`config.mk`:
```
export PLATFORM = ihp-sg13g2
export DESIGN_NAME = uart_pixel_rx
export DESIGN_NICKNAME = d
export VERILOG_FILES = /design/src/rtl/uart_pkg.sv /design/src/rtl/uart_rx_byte.sv /design/src/rtl/uart_pixel_rx.sv
export SDC_FILE = /design/constraint.sdc
export NUM_CORES = 1
export LEC_CHECK = 0
export BUFFER_PORTS_ARGS = -buffer_cell sg13g2_buf_4
export CAP_MARGIN = 10
export CORE_ASPECT_RATIO = 1.4
export CORE_MARGIN = 20
export CORE_UTILIZATION = 30
export CTS_CLUSTER_DIAMETER = 40
export DETAILED_ROUTE_END_ITERATION = 12
export PLACE_DENSITY_LB_ADDON = 0.1
export SYNTH_ARGS = -nofsm -noshare
export SYNTH_HDL_FRONTEND = slang
export SYNTH_SLANG_ARGS = --single-unit
```
`constraint.sdc`:
```
create_clock -name pclk -period 1.5 [get_ports pclk]
set_input_delay 0.075 -clock pclk [delete_from_list [all_inputs] [get_ports pclk]]
set_output_delay 0.075 -clock pclk [all_outputs]
set_load 0.05 [all_outputs]
```
`src/rtl/uart_pkg.sv`:
```
// Shared types and constants for the host-to-FPGA pixel link receiver.
package uart_pkg;

    typedef enum logic [1:0] {IDLE, START, DATA, STOP} rx_state_t;

    typedef struct packed {
        logic [7:0] r;
        logic [7:0] g;
        logic [7:0] b;
    } rgb_t;

    // Rounded clock cycles per oversample tick.
    function automatic int calc_div(input int clk_freq, input int baud, input int oversample);
        int den;
        den = baud * oversample;
        return (clk_freq + den / 2) / den;
    endfunction

endpackage

```
`src/rtl/uart_rx_byte.sv`:
```
// 8N1 UART byte receiver: rx synchroniser, free-running oversample tick, framing FSM.
// byte_valid / stop_err are single-cycle strobes issued in the stop-bit sample cycle.
module uart_rx_byte
    import uart_pkg::*;
#(
    parameter int CLK_FREQ   = 50000000,
    parameter int BAUD       = 115200,
    parameter int OVERSAMPLE = 16
) (
    input  logic       pclk,
    input  logic       rst_n,
    input  logic       rx,
    output logic [7:0] byte_data,
    output logic       byte_valid,
    output logic       stop_err,
    output rx_state_t  state_dbg
);

    localparam int DIV = calc_div(CLK_FREQ, BAUD, OVERSAMPLE);
    localparam int TW  = (DIV > 1) ? $clog2(DIV) : 1;
    localparam int PW  = (OVERSAMPLE > 2) ? $clog2(OVERSAMPLE) : 1;
    localparam logic [PW-1:0] PH_HALF = PW'(OVERSAMPLE / 2 - 1);
    localparam logic [PW-1:0] PH_LAST = PW'(OVERSAMPLE - 1);

    logic          rx_meta, rx_sync;
    logic [TW-1:0] tick_cnt;
    logic          tick;
    rx_state_t     state, state_n;
    logic [PW-1:0] phase, phase_n;
    logic [2:0]    bit_cnt, bit_cnt_n;
    logic [7:0]    shift, shift_n;

    assign tick      = (tick_cnt == TW'(DIV - 1));
    assign byte_data = shift;
    assign state_dbg = state;

    always_ff @(posedge pclk or negedge rst_n) begin
        if (!rst_n) begin
            rx_meta  <= 1'b1;
            rx_sync  <= 1'b1;
            tick_cnt <= '0;
            state    <= IDLE;
            phase    <= '0;
            bit_cnt  <= '0;
            shift    <= '0;
        end else begin
            rx_meta  <= rx;
            rx_sync  <= rx_meta;
            tick_cnt <= tick ? '0 : tick_cnt + TW'(1);
            state    <= state_n;
            phase    <= phase_n;
            bit_cnt  <= bit_cnt_n;
            shift    <= shift_n;
        end
    end

    always_comb begin
        state_n    = state;
        phase_n    = phase;
        bit_cnt_n  = bit_cnt;
        shift_n    = shift;
        byte_valid = 1'b0;
        stop_err   = 1'b0;
        case (state)
            IDLE: begin
                if (!rx_sync) begin
                    phase_n   = '0;
                    bit_cnt_n = '0;
                    state_n   = START;
                end
            end
            START: begin
                // Mid-start resample rejects short low glitches.
                if (tick) begin
                    if (phase == PH_HALF) begin
                        phase_n = '0;
                        state_n = rx_sync ? IDLE : DATA;
                    end else begin
                        phase_n = phase + PW'(1);
                    end
                end
            end
            DATA: begin
                if (tick) begin
                    if (phase == PH_LAST) begin
                        phase_n   = '0;
                        shift_n   = {rx_sync, shift[7:1]};
                        bit_cnt_n = bit_cnt + 3'd1;
                        if (bit_cnt == 3'd7) state_n = STOP;
                    end else begin
                        phase_n = phase + PW'(1);
                    end
                end
            end
            STOP: begin
                if (tick) begin
                    if (phase == PH_LAST) begin
                        state_n    = IDLE;
                        byte_valid = rx_sync;
                        stop_err   = !rx_sync;
                    end else begin
                        phase_n = phase + PW'(1);
                    end
                end
            end
            default: state_n = IDLE;
        endcase
    end

endmodule

```
`src/rtl/uart_pixel_rx.sv`:
```
// Pixel link receiver: assembles three UART bytes (R,G,B) into a 24-bit pixel register.
// Optional idle timeout on partial pixels is enabled by defining UART_PIXEL_TIMEOUT_EN.
module uart_pixel_rx
    import uart_pkg::*;
#(
    parameter int CLK_FREQ     = 50000000,
    parameter int BAUD         = 115200,
    parameter int OVERSAMPLE   = 16,
    parameter int TIMEOUT_BITS = 32
) (
    input  logic        pclk,
    input  logic        rst_n,
    input  logic        rx,
    output logic [23:0] pixel_data,
    output logic        pixel_valid,
    input  logic        pixel_ready,
    output logic        frame_err,
    output logic        overrun
);

    // Handshake: a pixel transfers on any posedge with pixel_valid && pixel_ready;
    // pixel_data is held stable while pixel_valid is high and pixel_ready is low.

    logic [7:0] byte_data;
    logic       byte_valid, stop_err;
    rx_state_t  rx_state;
    logic [1:0] idx;
    logic [7:0] part_r, part_g;
    rgb_t       next_pix;
    logic       timeout;

    uart_rx_byte #(
        .CLK_FREQ  (CLK_FREQ),
        .BAUD      (BAUD),
        .OVERSAMPLE(OVERSAMPLE)
    ) u_rx_byte (
        .pclk      (pclk),
        .rst_n     (rst_n),
        .rx        (rx),
        .byte_data (byte_data),
        .byte_valid(byte_valid),
        .stop_err  (stop_err),
        .state_dbg (rx_state)
    );

    assign next_pix = {part_r, part_g, byte_data};

`ifdef UART_PIXEL_TIMEOUT_EN
    localparam int TO_CYCLES = TIMEOUT_BITS * calc_div(CLK_FREQ, BAUD, OVERSAMPLE) * OVERSAMPLE;

    logic [31:0] idle_cnt;

    assign timeout = (rx_state == IDLE) && (idx != 2'd0) && (idle_cnt == 32'(TO_CYCLES - 1));

    always_ff @(posedge pclk or negedge rst_n) begin
        if (!rst_n) begin
            idle_cnt <= '0;
        end else if (rx_state != IDLE || idx == 2'd0 || timeout) begin
            idle_cnt <= '0;
        end else begin
            idle_cnt <= idle_cnt + 32'd1;
        end
    end
`else
    logic unused_cfg;

    assign timeout    = 1'b0;
    assign unused_cfg = ^{TIMEOUT_BITS, rx_state};
`endif

    always_ff @(posedge pclk or negedge rst_n) begin
        if (!rst_n) begin
            pixel_data  <= '0;
            pixel_valid <= 1'b0;
            frame_err   <= 1'b0;
            overrun     <= 1'b0;
            idx         <= 2'd0;
            part_r      <= '0;
            part_g      <= '0;
        end else begin
            frame_err <= 1'b0;
            overrun   <= 1'b0;
            if (pixel_valid && pixel_ready) pixel_valid <= 1'b0;
            if (stop_err || timeout) begin
                // Drop back to a pixel boundary so the next byte is treated as R.
                idx       <= 2'd0;
                frame_err <= 1'b1;
            end else if (byte_valid) begin
                case (idx)
                    2'd0: begin
                        part_r <= byte_data;
                        idx    <= 2'd1;
                    end
                    2'd1: begin
                        part_g <= byte_data;
                        idx    <= 2'd2;
                    end
                    default: begin
                        idx <= 2'd0;
                        if (!pixel_valid || pixel_ready) begin
                            pixel_data  <= next_pix;
                            pixel_valid <= 1'b1;
                        end else begin
                            overrun <= 1'b1;
                        end
                    end
                endcase
            end
        end
    end

endmodule

```
==> impl_metrics.py <==
metrics = {
    "outcome": {
        "status": "complete, but fails checks",
        "violations": "fanout limit",
    },
    "floorplan": {
        "dieArea_um2": 29800,
        "initial_core_util_pct": 31.1,
        "fp.dieH_um": 196,
        "n_tap_cell": 0,
        "rows": 40,
        "dieWidth_um": 152,
        "io_pins": 31,
        "core_area_um2": 16800,
    },
    "cts": {
        "clockRootBuffer": "buf_8",
        "h-tree-depth": 4,
        "clkSlewWorstSetupHoldPaths_ps": 30,
        "cts_sinks": 69,
        "cts_tree": "done",
        "cts_buffer_depth": 2,
        "clk_latency_ps": 290,
        "cts_made_buffers": 17,
    },
    "drt": {
        "first_iter_violations": 53,
        "drc": 0,
        "wl_per_cell_um": 28.0,
        "metal3_length_um": 3450,
        "wl_um": 8340,
        "ant_nets": 0,
        "drt-metal2-wl_um": 4820,
        "detailroute.via_count": 1780,
        "via_per_inst": 5.97,
        "firstDrtPassIters": 4,
        "dr_wl_metal4_um": 72,
    },
    "setup_path": {
        "cp_cell_sequence": "nand4_1 > buf_2 > nor3_2 > nand3_1 > nor4_2 > buf_2 > mux2_1",
        "crit_top_cell": "buf_2",
        "reg2reg_depth": 7,
        "crit_required_ps": 1670,
        "r2r-start": "u_rx_byte.phase[3]",
        "r2r-end": "part_r[0]",
        "slowest_stage": "dfrbpq_1",
        "crit_path_max_incr_delay_ps": 240,
        "start_kind": "register",
        "crit_type": "reg -> reg",
        "end_kind": "register",
        "rrSetupSlack_ps": 130,
        "arrival_ps": 1540,
        "critPathMaxFanout": 8,
    },
    "layout": {
        "drive_gt1_share_pct": 20.1,
        "syn_to_final_growth_pct": 27.8,
        "num_antenna_cells": 0,
        "final_nets": 293,
    },
    "yosys": {
        "yosysTopAreaCell": "dfrbpq_1",
        "ys_seq_area_share_pct": 64.6,
        "synth_flop_cell": "dfrbpq_1",
        "ys_seq_elements": 69,
        "syn_nets": 221,
        "synth_top_area_share_pct": 64.6,
        "synth_cell_type_count": 28,
        "ys_top_cells_by_area": "dfrbpq_1, mux2_1, o21ai_1",
        "netlist_top_cells_count": "dfrbpq_1, mux2_1, nor2_1, nand2_1, o21ai_1",
        "yosysMostFrequentCell": "dfrbpq_1",
        "synth_area_per_cell_um2": 24.1,
        "yosysWarnings": 1,
        "synthCells": 217,
        "synth_area_um2": 5230,
    },
    "grt": {
        "grt_use_total_pct": 4.24,
        "first_global_vias": 1960,
        "grt.overflow.total": 0,
        "grt_max_degree": 17,
        "antenna_found_initial": 0,
        "busiest_layer": "Metal2",
        "grt_use_metal3_pct": 6.42,
        "grt_use_metal2_pct": 11.1,
        "grt.metal4_usage_pct": 0,
        "grt_pass1_wl_um": 13400,
    },
    "placement": {
        "io_buffer_count": 30,
        "finalWeightedCongestion": 0.493,
        "dp_hpwl_um": 6250,
    },
    "flow_run": {
        "maxCapViolations": 0,
    },
    "min_path": {
        "hold_depth": 3,
        "hold_path.class": "in -> reg",
        "holdCritStartpoint": "pixel_ready",
        "hold_path_end": "overrun",
    },
    "power_and_ir_drop": {
        "vdd.ir_drop.worst_mv": 7.12,
        "power_density_nw_per_um2": 713,
        "leakage_uw": 0.685,
        "power_uw": 4760,
    },
    "sta": {
        "rsz0062_at_grt": "no",
        "fin_skew_ps": 3.50,
        "tightest_slew_ps": 323,
        "finalSetupTns_ps": 0,
        "layout_min_cycle_time_ps": 1370,
        "finalCritPeriodShare_pct": 91.1,
        "final_max_slew_viol_count": 0,
        "setup_violations": 0,
        "relSlewSlack_pct": 87.1,
        "drv_fanout": 1,
        "hold_violations": 0,
        "fmax_ghz": 0.732,
    },
}
state kept, by name, indices dropped and copies added (netlist names), 2 cells and up:
signal and cells:
u_rx_byte.phase 4, u_rx_byte.byte_data 8, part_g 8, idx 2, pixel_data 24, u_rx_byte.state_dbg 2
u_rx_byte.bit_cnt 3, part_r 8, u_rx_byte.tick_cnt 5
timing repair:
item,in CTS,in global routing
setup endpoints to repair,0,23
gates resized for setup,0,0
hold buffers,2,0
setup buffers,0,1
hold endpoints to repair,4,0
cell usage in the layout, fill, tap and decap left out, drive strengths merged:
cell | Yosys | routed
nand3 | 3 | 3
and3 | 1 | 1
a21o | 1 | 1
and2 | 3 | 3
o21ai | 9 | 9
dfrbpq | 69 | 69
and4 | 1 | 1
a21oi | 7 | 7
a22oi | 4 | 4
inv | 8 | 19
dlygate4sd3 | 0 | 2
or3 | 2 | 2
xnor2 | 4 | 4
nand2b | 6 | 6
nor2 | 11 | 11
mux2 | 49 | 49
nand2 | 10 | 10
a221oi | 1 | 1
nor4 | 7 | 7
or2 | 1 | 1
nand3b | 4 | 4
buf | 9 | 77
nand4 | 2 | 2
nor3 | 5 | 5
power by group:
part	total (µW)	switching, µW	internal, µW
Combinational	41.4	28.5	12.9
Clock	2250	635	1610
Sequential	2470	1.48	2470
Total	4760	665	4100
stage by stage:
stage                     util [%]  setup WS [ps]  instances  hold slack, ps  instance area (µm²)
after global routing          39.7           6.16        298            24.3                 6690
after CTS                     39.7           88.2        297            27.3                 6680
after detailed placement      34.7           97.6        267             187                 5840
after floorplan                  -           55.7        217             126                 5230
final                         39.7            134        298            33.1                 6690
after global placement        34.7            135        267             187                 5840
how the worst max path moves through the flow:
stage,start,end,slack (ps),depth (start not counted)
2_1_floorplan,u_rx_byte.phase[3],part_r[0],60,5
3_3_place_gp,u_rx_byte.phase[3],u_rx_byte.byte_data[2],130,6
3_5_place_dp,u_rx_byte.phase[3],u_rx_byte.byte_data[2],100,6
4_1_cts,u_rx_byte.phase[3],u_rx_byte.byte_data[2],90,6
5_1_grt,u_rx_byte.phase[3],part_r[0],6,7
6_report,u_rx_byte.phase[3],part_r[0],130,7
layer usage:
layer / part of all wire [%] / up-vias
Metal1: - / 978
Metal2: 58 / 790
Metal3: 41 / 12
Metal4: 0.86 / 0
Metal5: 0 / -
layout make-up:
type                    instances  area [µm²]
clock buffers                  17         749
clock inverters                11        59.9
fillers                      1008       10200
inverters                       8        43.5
multi-input cells             131        1700
flip-flops and latches         69        3380
repair buffers                 62         753
logic make-up (layout without fill, tap and decap cells):
group	after synthesis	in the layout	synth area share (%)
simple gates	56	56	10.3
buf+inv	17	98	2.88
mux	49	49	17.0
compound gates	22	22	4.12
xor+xnor	4	4	1.11
flops	69	69	64.6
critical path: cells and delay by family, from the launching register on:
family | cells | cell delay (ps)
simple gates | 4 | 520
flops | 1 | 240
mux | 1 | 180
buf+inv | 2 | 310
Note: power is estimated with default switching activity, not from simulation.
